$ cat src/rtl/mod_swapchain_pkg.sv
// mod_swapchain_pkg: shared types for the modulation segment swap chain.
//   mod_settings_t     - settings bundle from the controller (UPDATE qualifies the rest)
//   transition_mode_t  - swap trigger source codes
//   REP_INFINITE       - repeat count meaning "play forever"
//   is_immediate()     - any unknown mode code behaves as IMMEDIATE
package mod_swapchain_pkg;

  localparam int unsigned MS_IDX_W      = 15;
  localparam int unsigned MS_SYS_TIME_W = 57;
  localparam int unsigned MS_REP_W      = 16;
  localparam int unsigned MS_MODE_W     = 8;
  localparam int unsigned MS_VALUE_W    = 64;

  localparam logic [MS_REP_W-1:0] REP_INFINITE = 16'hFFFF;

  typedef enum logic [MS_MODE_W-1:0] {
    TM_SYNC_IDX  = 8'h00,
    TM_SYS_TIME  = 8'h01,
    TM_GPIO      = 8'h02,
    TM_EXT       = 8'hF0,
    TM_IMMEDIATE = 8'hFF
  } transition_mode_t;

  typedef struct packed {
    logic                              UPDATE;
    logic                              REQ_RD_SEGMENT;
    logic [MS_MODE_W-1:0]              TRANSITION_MODE;
    logic [MS_VALUE_W-1:0]             TRANSITION_VALUE;
    logic [1:0][MS_IDX_W-1:0]          CYCLE;
    logic [1:0][MS_REP_W-1:0]          REP;
  } mod_settings_t;

  // Unknown mode codes fall back to an immediate swap.
  function automatic logic is_immediate(input logic [MS_MODE_W-1:0] mode);
    return !((mode == TM_SYNC_IDX) || (mode == TM_SYS_TIME) ||
             (mode == TM_GPIO)     || (mode == TM_EXT));
  endfunction

endpackage

$ cat src/rtl/mod_swapchain.sv
// mod_swapchain: selects which modulation segment (0/1) is played, times
// requested segment swaps to a trigger source, and stops finite repeats.
//   CLK, RESETN   - clock, synchronous active-low reset
//   MOD_SETTINGS  - settings bundle, latched on UPDATE
//   SYS_TIME      - synchronised system time (SYS_TIME trigger)
//   IDX           - current sample index of each segment
//   GPIO_IN       - synchronised external triggers (GPIO trigger)
//   SEGMENT       - segment being read
//   STOP          - finite repetition finished, index holds
//   SWAPPED       - 1-cycle pulse when SEGMENT changes
module mod_swapchain
  import mod_swapchain_pkg::*;
#(
  parameter int unsigned IDX_W      = MS_IDX_W,
  parameter int unsigned SYS_TIME_W = MS_SYS_TIME_W
) (
  input  logic                    CLK,
  input  logic                    RESETN,
  input  mod_settings_t           MOD_SETTINGS,
  input  logic [SYS_TIME_W-1:0]   SYS_TIME,
  input  logic [1:0][IDX_W-1:0]   IDX,
  input  logic [3:0]              GPIO_IN,
  output logic                    SEGMENT,
  output logic                    STOP,
  output logic                    SWAPPED
);

  typedef enum logic [1:0] {ST_RUN, ST_WAIT, ST_SWAP, ST_HALT} state_t;

  state_t                     state_q, state_d;
  logic                       req_seg_q;
  logic [MS_MODE_W-1:0]       mode_q;
  logic [SYS_TIME_W-1:0]      value_q;
  logic [1:0][MS_REP_W-1:0]   rep_q;
  logic [1:0][IDX_W-1:0]      cycle_q;
  logic [1:0][IDX_W-1:0]      idx_q;
  logic [3:0]                 gpio_q;
  logic [MS_REP_W-1:0]        loop_cnt_q, loop_cnt_d;
  logic                       segment_d, stop_d, swapped_d;

  logic [1:0]                 wrap;
  logic                       cur_wrap, finite, limit, mode_ext, gpio_edge;
  logic                       trigger, target, do_swap;

  // Only the low SYS_TIME_W bits of the transition value are meaningful.
  logic unused_value_hi;
  assign unused_value_hi = ^MOD_SETTINGS.TRANSITION_VALUE[MS_VALUE_W-1:SYS_TIME_W];

  // Wrap of each segment: index went from CYCLE back to 0.
  always_comb begin
    for (int s = 0; s < 2; s++) begin
      wrap[s] = (idx_q[s] == cycle_q[s]) && (IDX[s] == '0);
    end
  end

  assign cur_wrap  = wrap[SEGMENT];
  assign finite    = (rep_q[SEGMENT] != REP_INFINITE);
  assign limit     = cur_wrap && finite && (loop_cnt_q == rep_q[SEGMENT]);
  assign mode_ext  = (mode_q == TM_EXT);
  assign gpio_edge = GPIO_IN[value_q[1:0]] & ~gpio_q[value_q[1:0]];
  assign target    = mode_ext ? ~SEGMENT : req_seg_q;

  // Trigger for the latched transition mode.
  always_comb begin
    case (mode_q)
      TM_SYNC_IDX: trigger = cur_wrap;
      TM_SYS_TIME: trigger = (SYS_TIME >= value_q);
      TM_GPIO:     trigger = gpio_edge;
      TM_EXT:      trigger = limit;
      default:     trigger = 1'b1;
    endcase
  end

  // Next-state and registered-output logic; UPDATE overrides any other event.
  always_comb begin
    state_d    = state_q;
    segment_d  = SEGMENT;
    stop_d     = STOP;
    swapped_d  = 1'b0;
    loop_cnt_d = loop_cnt_q;
    do_swap    = 1'b0;
    if (MOD_SETTINGS.UPDATE) begin
      loop_cnt_d = '0;
      if (MOD_SETTINGS.REQ_RD_SEGMENT == SEGMENT) begin
        state_d = ST_RUN;
        stop_d  = 1'b0;
      end else if (is_immediate(MOD_SETTINGS.TRANSITION_MODE)) begin
        state_d = ST_SWAP;
      end else begin
        state_d = ST_WAIT;
      end
    end else begin
      case (state_q)
        ST_RUN: begin
          if (limit) begin
            if (mode_ext) begin
              do_swap = 1'b1;
            end else begin
              state_d = ST_HALT;
              stop_d  = 1'b1;
            end
          end else if (cur_wrap && finite) begin
            loop_cnt_d = loop_cnt_q + 16'd1;
          end
        end
        ST_WAIT: begin
          if (trigger) begin
            do_swap = 1'b1;
          end else if (limit) begin
            state_d = ST_HALT;
            stop_d  = 1'b1;
          end else if (cur_wrap && finite) begin
            loop_cnt_d = loop_cnt_q + 16'd1;
          end
        end
        ST_SWAP: do_swap = 1'b1;
        ST_HALT: ;
      endcase
    end
    if (do_swap) begin
      state_d    = ST_RUN;
      segment_d  = target;
      swapped_d  = 1'b1;
      stop_d     = 1'b0;
      loop_cnt_d = '0;
    end
  end

  always_ff @(posedge CLK) begin
    if (!RESETN) begin
      state_q    <= ST_RUN;
      SEGMENT    <= 1'b0;
      STOP       <= 1'b0;
      SWAPPED    <= 1'b0;
      loop_cnt_q <= '0;
      req_seg_q  <= 1'b0;
      mode_q     <= '0;
      value_q    <= '0;
      rep_q      <= {REP_INFINITE, REP_INFINITE};
      cycle_q    <= '0;
      idx_q      <= '0;
      gpio_q     <= '0;
    end else begin
      state_q    <= state_d;
      SEGMENT    <= segment_d;
      STOP       <= stop_d;
      SWAPPED    <= swapped_d;
      loop_cnt_q <= loop_cnt_d;
      idx_q      <= IDX;
      gpio_q     <= GPIO_IN;
      if (MOD_SETTINGS.UPDATE) begin
        req_seg_q <= MOD_SETTINGS.REQ_RD_SEGMENT;
        mode_q    <= MOD_SETTINGS.TRANSITION_MODE;
        value_q   <= MOD_SETTINGS.TRANSITION_VALUE[SYS_TIME_W-1:0];
        rep_q     <= MOD_SETTINGS.REP;
        cycle_q   <= MOD_SETTINGS.CYCLE;
      end
    end
  end

endmodule

$ cat config.mk
export PLATFORM = ihp-sg13g2
export DESIGN_NAME = mod_swapchain
export DESIGN_NICKNAME = d
export VERILOG_FILES = /design/src/rtl/mod_swapchain_pkg.sv /design/src/rtl/mod_swapchain.sv
export SDC_FILE = /design/constraint.sdc
export NUM_CORES = 1
export LEC_CHECK = 0
export ABC_AREA = 1
export BUFFER_PORTS_ARGS = -buffer_cell sg13g2_buf_2
export CAP_MARGIN = 15
export CELL_PAD_IN_SITES_DETAIL_PLACEMENT = 1
export CELL_PAD_IN_SITES_GLOBAL_PLACEMENT = 1
export CORE_ASPECT_RATIO = 1.25
export CORE_MARGIN = 20
export CORE_UTILIZATION = 30
export CTS_CLUSTER_DIAMETER = 40
export DETAILED_ROUTE_END_ITERATION = 10
export HOLD_SLACK_MARGIN = 0.03
export PLACE_DENSITY_LB_ADDON = 0.1
export SYNTH_ARGS = -nofsm -noshare
export SYNTH_HDL_FRONTEND = slang
export SYNTH_SLANG_ARGS = --single-unit
$ cat constraint.sdc
create_clock -name CLK -period 1.6 [get_ports CLK]
set_input_delay 0.32 -clock CLK [delete_from_list [all_inputs] [get_ports CLK]]
set_output_delay 0.32 -clock CLK [all_outputs]
set_load 0.02 [all_outputs]
$ cat ihp-sg13g2_excerpts/config.mk
# From ihp-sg13g2/config.mk (excerpt)
# The design's config.mk overrides what is set with ?=.
export DONT_USE_CELLS += \
sg13g2_lgcp_1 \
sg13g2_sighold \
sg13g2_slgcp_1 \
sg13g2_dfrbp_2
export CORE_MARGIN ?= 17.5
export PLACE_DENSITY ?= 0.65
export MIN_ROUTING_LAYER    ?= Metal2
export MAX_ROUTING_LAYER    ?= Metal5
$ cat ihp-sg13g2_excerpts/tech.lef
# From ihp-sg13g2/lef/sg13g2_tech.lef (excerpt)
LAYER Metal2
  TYPE ROUTING ;
  DIRECTION VERTICAL ;
  PITCH 0.48 ;
  WIDTH 0.20 ;
END Metal2
LAYER Metal3
  TYPE ROUTING ;
  DIRECTION HORIZONTAL ;
  PITCH 0.42 ;
  WIDTH 0.20 ;
END Metal3
LAYER Metal4
  TYPE ROUTING ;
  DIRECTION VERTICAL ;
  PITCH 0.48 ;
  WIDTH 0.20 ;
END Metal4
LAYER Metal5
  TYPE ROUTING ;
  DIRECTION HORIZONTAL ;
  PITCH 0.42 ;
  WIDTH 0.20 ;
END Metal5
# From ihp-sg13g2/lef/sg13g2_stdcell.lef (excerpt)
SITE CoreSite
  CLASS CORE ;
  SIZE 0.48 BY 3.78 ;
END CoreSite
$ cat ihp-sg13g2_excerpts/setRC.tcl
# From ihp-sg13g2/setRC.tcl (excerpt)
# Resistance in kohm and capacitance in pF, per um of wire. Final timing uses extracted values instead.
set_layer_rc -layer Metal2 -resistance 2.53519E-03 -capacitance 1.69121E-04
set_layer_rc -layer Metal3 -resistance 1.54329E-03 -capacitance 1.82832E-04
set_layer_rc -layer Metal4 -resistance 6.31424E-04 -capacitance 1.66454E-04
set_layer_rc -layer Metal5 -resistance 6.84051E-04 -capacitance 8.57431E-05
set_wire_rc -signal -resistance 2.07259E-03 -capacitance 1.73072E-04
set_wire_rc -clock -resistance 2.48603E-03 -capacitance 1.44812E-04
$ cat ihp-sg13g2_excerpts/cells.lib
/* An excerpt, not the whole library; the values are those that the flow read. Cells: for some kinds
   of gate, the type with the most instances after synthesis. Some cells of the worst setup path
   after synthesis are included. Delay tables are given for some arcs of that path, cut to the rows
   and columns near its slews and loads. Further tables are examples, with their first few index
   points only. Other cells, attributes and tables are omitted. */
/* ihp-sg13g2/lib/sg13g2_stdcell_typ_1p20V_25C.lib */
library (sg13g2_stdcell_typ_1p20V_25C) {
  delay_model : table_lookup;
  capacitive_load_unit (1,pf);
  leakage_power_unit : "1pW";
  time_unit : "1ns";
  voltage_unit : "1V";
  input_threshold_pct_fall : 50;
  input_threshold_pct_rise : 50;
  nom_temperature : 25;
  nom_voltage : 1.2;
  output_threshold_pct_fall : 50;
  output_threshold_pct_rise : 50;
  slew_lower_threshold_pct_fall : 20;
  slew_lower_threshold_pct_rise : 20;
  slew_upper_threshold_pct_fall : 80;
  slew_upper_threshold_pct_rise : 80;
  operating_conditions (sg13g2_stdcell_typ_1p20V_25C) {
    process : 1;
    temperature : 25;
    voltage : 1.2;
  }
  lu_table_template (TIMING_DELAY_7x7ds1) {
    variable_1 : input_net_transition;
    variable_2 : total_output_net_capacitance;
  }
  power_lut_template (passive_POWER_7x1ds1) {
    variable_1 : input_transition_time;
  }
  cell (sg13g2_a21oi_2) {
    area : 14.5152;
    pin (Y) {
      direction : "output";
      function : "!((A1*A2)+B1)";
      timing () {
        related_pin : "A2";
        timing_sense : negative_unate;
        timing_type : combinational;
        cell_rise (TIMING_DELAY_7x7ds1) {
          index_1 ("0.0186, 0.0966");
          index_2 ("0.001, 0.0468");
          values ( \
            "0.0509954, 0.185723", \
            "0.0785486, 0.218856" \
          );
        }
      }
    }
    pin (A1) {
      direction : "input";
      capacitance : 0.00581304;
    }
    pin (A2) {
      direction : "input";
      capacitance : 0.00608028;
    }
    pin (B1) {
      direction : "input";
      capacitance : 0.00564011;
    }
  }
  cell (sg13g2_buf_8) {
    area : 23.5872;
    pin (X) {
      direction : "output";
      function : "A";
      timing () {
        related_pin : "A";
        timing_sense : positive_unate;
        timing_type : combinational;
        cell_rise (TIMING_DELAY_7x7ds1) {
          index_1 ("0.0186, 0.0966, 0.174");
          index_2 ("0.001, 0.1872, 0.312");
          values ( \
            "0.0558704, 0.128711, 0.172578", \
            "0.0936785, 0.167695, 0.211413", \
            "0.118276, 0.194256, 0.23788" \
          );
        }
      }
    }
    pin (A) {
      direction : "input";
      capacitance : 0.00856578;
    }
  }
  cell (sg13g2_dfrbpq_1) {
    area : 48.9888;
    cell_leakage_power : 510.516;
    pin (Q) {
      direction : "output";
      function : "IQ";
      timing () {
        related_pin : "CLK";
        timing_sense : non_unate;
        timing_type : rising_edge;
        cell_rise (TIMING_DELAY_7x7ds1) {
          index_1 ("0.0186, 0.0966");
          index_2 ("0.001, 0.0234, 0.039, 0.0648");
          values ( \
            "0.156312, 0.221556, 0.264872, 0.336742", \
            "0.193883, 0.259702, 0.303134, 0.374646" \
          );
        }
      }
    }
    pin (CLK) {
      direction : "input";
      capacitance : 0.00276968;
      internal_power () {
        rise_power (passive_POWER_7x1ds1) {
          index_1 ("0.0186, 0.0966, 0.174");
          values ( \
            "0.0110468, 0.0106605, 0.0106869" \
          );
        }
      }
    }
    pin (D) {
      direction : "input";
      capacitance : 0.00141962;
    }
    pin (RESET_B) {
      direction : "input";
      capacitance : 0.00508666;
    }
    ff (IQ,IQN) {
      clear : "RESET_B'";
      clocked_on : "CLK";
      next_state : "D";
    }
  }
  cell (sg13g2_inv_1) {
    area : 5.4432;
    cell_leakage_power : 63.0032;
    pin (Y) {
      direction : "output";
      function : "!(A)";
    }
    pin (A) {
      direction : "input";
      capacitance : 0.00286745;
    }
  }
  cell (sg13g2_nand2_1) {
    area : 7.2576;
    cell_leakage_power : 81.2456;
    pin (Y) {
      direction : "output";
      function : "!(A*B)";
    }
    pin (A) {
      direction : "input";
      capacitance : 0.00288593;
    }
    pin (B) {
      direction : "input";
      capacitance : 0.00297812;
    }
  }
  cell (sg13g2_nand2_2) {
    area : 10.8864;
    pin (Y) {
      direction : "output";
      function : "!(A*B)";
      timing () {
        related_pin : "A";
        timing_sense : negative_unate;
        timing_type : combinational;
        cell_fall (TIMING_DELAY_7x7ds1) {
          index_1 ("0.0186, 0.0966, 0.174, 0.3294");
          index_2 ("0.001, 0.0468");
          values ( \
            "0.027759, 0.128487", \
            "0.0486642, 0.169885", \
            "0.0604594, 0.205843", \
            "0.0763355, 0.262417" \
          );
        }
      }
    }
    pin (A) {
      direction : "input";
      capacitance : 0.00559162;
    }
    pin (B) {
      direction : "input";
      capacitance : 0.00571313;
    }
  }
}
## Use of the excerpt's cells after synthesis

Cells by type:

| cell type | number | area of all instances (µm²) |
|---|---|---|
| inv_1 | 185 | 1007.0 |
| dfrbpq_1 | 183 | 8965.0 |
| nand2_1 | 177 | 1284.6 |
| nand2_2 | 28 | 304.8 |
| a21oi_2 | 14 | 203.2 |
| buf_8 | 3 | 70.8 |
| other types (29) | 593 | 6006.4 |
| all cells | 1183 | 17841.7 |

## Slew, load and delay along the worst setup path after synthesis

OpenSTA, ideal clock, no wires.

| launch | value |
|---|---|
| path type | flip-flop to flip-flop |
| launch clock arrival | 0.0000 ns |

Arc by arc:

| cell type | pins | transitions | input transition (ns) | fanout | output load (pF) | cell delay (ns) | output arrival (ns) |
|---|---|---|---|---|---|---|---|
| dfrbpq_1 | CLK -> Q | rise -> rise | 0.0000 | 2 | 0.0373 | 0.2511 | 0.2511 |
| buf_16 | A -> X | rise -> rise | 0.1589 | 8 | 0.0495 | 0.1232 | 0.3744 |
| buf_8 | A -> X | rise -> rise | 0.0326 | 10 | 0.0497 | 0.0818 | 0.4562 |
| mux2_1 | S -> X | rise -> fall | 0.0385 | 2 | 0.0080 | 0.1677 | 0.6238 |
| xnor2_1 | B -> Y | fall -> rise | 0.0493 | 1 | 0.0031 | 0.0712 | 0.6950 |
| nand4_1 | D -> Y | rise -> fall | 0.0622 | 1 | 0.0054 | 0.1323 | 0.8273 |
| nor4_2 | D -> Y | fall -> rise | 0.1015 | 1 | 0.0057 | 0.1163 | 0.9436 |
| nand2_2 | A -> Y | rise -> fall | 0.1176 | 3 | 0.0111 | 0.0799 | 1.0235 |
| nor4_2 | D -> Y | fall -> rise | 0.0611 | 2 | 0.0093 | 0.1258 | 1.1493 |
| nor3_2 | C -> Y | rise -> fall | 0.1434 | 1 | 0.0055 | 0.0591 | 1.2083 |
| nand2_2 | B -> Y | fall -> rise | 0.0476 | 2 | 0.0086 | 0.0457 | 1.2540 |
| nand2_2 | A -> Y | rise -> fall | 0.0361 | 2 | 0.0057 | 0.0432 | 1.2973 |
| nand3_1 | A -> Y | fall -> rise | 0.0334 | 1 | 0.0087 | 0.0533 | 1.3506 |
| buf_8 | A -> X | rise -> rise | 0.0593 | 8 | 0.0600 | 0.0989 | 1.4495 |
| buf_16 | A -> X | rise -> rise | 0.0444 | 10 | 0.0568 | 0.0796 | 1.5290 |
| nand2_2 | A -> Y | rise -> fall | 0.0291 | 1 | 0.0060 | 0.0418 | 1.5709 |
| a21oi_2 | A2 -> Y | fall -> rise | 0.0394 | 1 | 0.0014 | 0.0596 | 1.6304 |

| at the end point | value |
|---|---|
| data arrival time | 1.6304 ns |
| required time | 1.4798 ns |
| setup slack | -0.1506 ns |

==> qor.yml <==
drive_above_1_share_pct: 19.9
ctsRootBufferMaster: "buf_8"
cpPeakStageDelay_ps: 220
pre_cts_slack_ps: -644
grt_max_degree: 17
floorplan.initialDensity_pct: 30.5
seqPwrFrac_pct: 53.6
cp.required_ps: 1860
pwr-share-comb_pct: 9.2
grt_use_total_pct: 7.32
relSlewSlack_pct: 89.5
ant_nets: 0
numCtsBuffers: 49
arrival_ps: 2280
critPathSlowestCell: "dfrbpq_2"
tightestPinTransition_ps: 263
area_delta_synth_final_pct: 41.4
clk_pin_slew_ps: 30
run_status: "finished, violations left"
nWellTaps: 0
worstSetupStartpointType: "register"
core_um2: 58500
finClkSkew_ps: 10.0
routedWlPerCell_um: 22.9
total_power_uw: 12100
drv_slew: 0
ys_seq_elements: 183
cp_max_fo: 8
final_common_cell: "buf_1"
htreeDepth: 5
avgSynthCellArea_um2: 15.1
cts_tree: "done"
finish.utilization_pct: 43.1
drtIter0Drc: 280
die-area_um2: 80700
cp-end-kind: "register"
drt_wl_total_mm: 44.6
min_path_type: "input pin to register"
num_antenna_cells: 0
maxCapViolations: 0
rows: 71
clk_latency_ps: 380
yosys_warnings: 1
syn_area_um2: 17800
fp.dieH_um: 313
switching_share_pct: 18.1
antenna_found_initial: 0
finalHoldViolCount: 0
rsz0062_at_grt: "true"
yosysUniqueCellTypes: 35
clkPwrFrac_pct: 37.2
path_common_cell: "nand2_2"
synth_top_area_share_pct: 50.2
fin_crit_ps: 2030
hold_buffers: 0
overflow: 0
fin_nets: 2174
fmax_mhz: 493
crit_type: "register to register"
cts.sinks: 183
num_vias: 9378
post-route-period-util_pct: 127
post-dp-hpwl_mm: 37.3
hold_ws_ps: 102
gp_congestion: 0.516
p_leak_uw: 2.02
yosys-top-cells-area: "dfrbpq_1, nand2_1, o21ai_1"
timing.final.ws_setup_ps: -427
synthCells: 1183
grt_pass1_vias: 10364
power_density_nw_per_um2: 480
drc: 0
internal-power_uw: 9920
cts_buffer_depth: 3
mostFrequentLayoutCells: "buf_1, buf_2, inv_1"
yosysSeqAreaShare_pct: 50.2
synth_top_area_cell: "dfrbpq_1"
vias_per_cell: 4.80
portBuffers: 224
io_pins: 232
finalSetupViolCount: 21
drv_fanout: 1
violations: "fanout limit, setup timing"
path_cells: "buf_8 -> inv_8 -> buf_16 -> o21ai_1 -> buf_2 -> or2_1 -> nand4_1 -> nor4_2 -> nand2_2 -> nor4_2 -> nor3_2 -> nand2_2 -> nand2_2 -> nand3_1 -> buf_8 -> inv_8 -> buf_16 -> nand2_2 -> a21oi_2"
p_sw_uw: 2190
peakVddDrop_v: 0.0114
dr.pass1.iters: 4
grt_pass1_wl_mm: 68.5
die_x_um: 258
-- synthesized netlist by cell type (all sizes together) --
cell	number
a21oi	129
a221oi	1
nand3	53
xor2	18
dfrbpq	183
o21ai	125
a22oi	29
nand3b	5
nand2	205
and3	1
and4	1
nor2b	10
inv	190
buf	57
nor3	17
nand4	18
nor4	19
tiehi	1
nand2b	21
and2	3
or2	3
xnor2	36
mux2	7
a21o	1
nor2	50
-- layer usage --
metal | global-route usage, % | wire length [um]
Metal5 | 0 | 0
Metal2 | 18.3 | 24900
Metal3 | 11.4 | 19400
Metal4 | 0.175 | 410
-- power groups by stage --
stage,Combinational (uW),Sequential [uW],Clock [uW]
after floorplan,562,6520,0
after global placement,1090,6540,0
after detailed placement,1100,6540,0
after CTS,1120,6490,4620
after global routing,1280,6500,4820
final,1120,6490,4500
-- state kept, by name, summed over array words and instances, names as in the netlist --
name	count
cycle_q	30
req_seg_q	1
state_q	2
mode_q	8
SEGMENT	1
STOP	1
value_q	57
idx_q	30
rep_q	32
SWAPPED	1
loop_cnt_q	16
gpio_q	4
-- area by class of cell --
type / instances / area (um^2)
multi-input combinational: 752 / 7220
clock inverter: 9 / 49.0
sequential: 183 / 8970
inverter: 190 / 1080
timing repair buffer: 586 / 5070
clock buffer: 49 / 1500
tie: 183 / 1330
fill: 4325 / 33300
-- stage by stage --
step	cells	instance area (um^2)	setup TNS (ps)
after global placement	1876	23300	-12580
after CTS	1949	25100	-8570
after floorplan	1365	19200	-1210
after global routing	1952	25200	-12400
final	1952	25200	-8640
after detailed placement	1876	23300	-13160
-- kinds of logic (layout without fill, tap and decap cells) --
group,count (synthesis),after routing,synth area share (%)
flops,183,183,50.2
compound gates,285,285,15.3
mux,7,7,0.712
buf+inv,247,834,9.63
simple gates,406,406,19.7
other cells,1,183,0.0407
xor+xnor,54,54,4.39
-- final timing paths --
path / start / endpoint / slack (ps) / cells after the start
max: SEGMENT / loop_cnt_q[10] / -430 / 19
min: IDX[24] / idx_q[24] / 100 / 3
max reg2reg: SEGMENT / loop_cnt_q[10] / -430 / 19
min reg2reg: req_seg_q / req_seg_q / 300 / 2
-- repair_timing --
action / 4_1_cts / 5_1_grt
hold endpoints to repair: 0 / 0
cloned: 0 / 0
pin swaps: 17 / 7
endpoints found under the setup margin: 21 / 21
resized for setup: 11 / 13
setup buffers: 15 / 4
-- critical path: cells and delay by family, from the launching register on --
family | cells | cell delay [ps]
and+or+nand+nor | 10 | 980
buffers and inverters | 7 | 540
AOI/OAI and AO/OA | 2 | 160
DFF | 1 | 220
No activity file was read; power rests on OpenSTA's default activity.
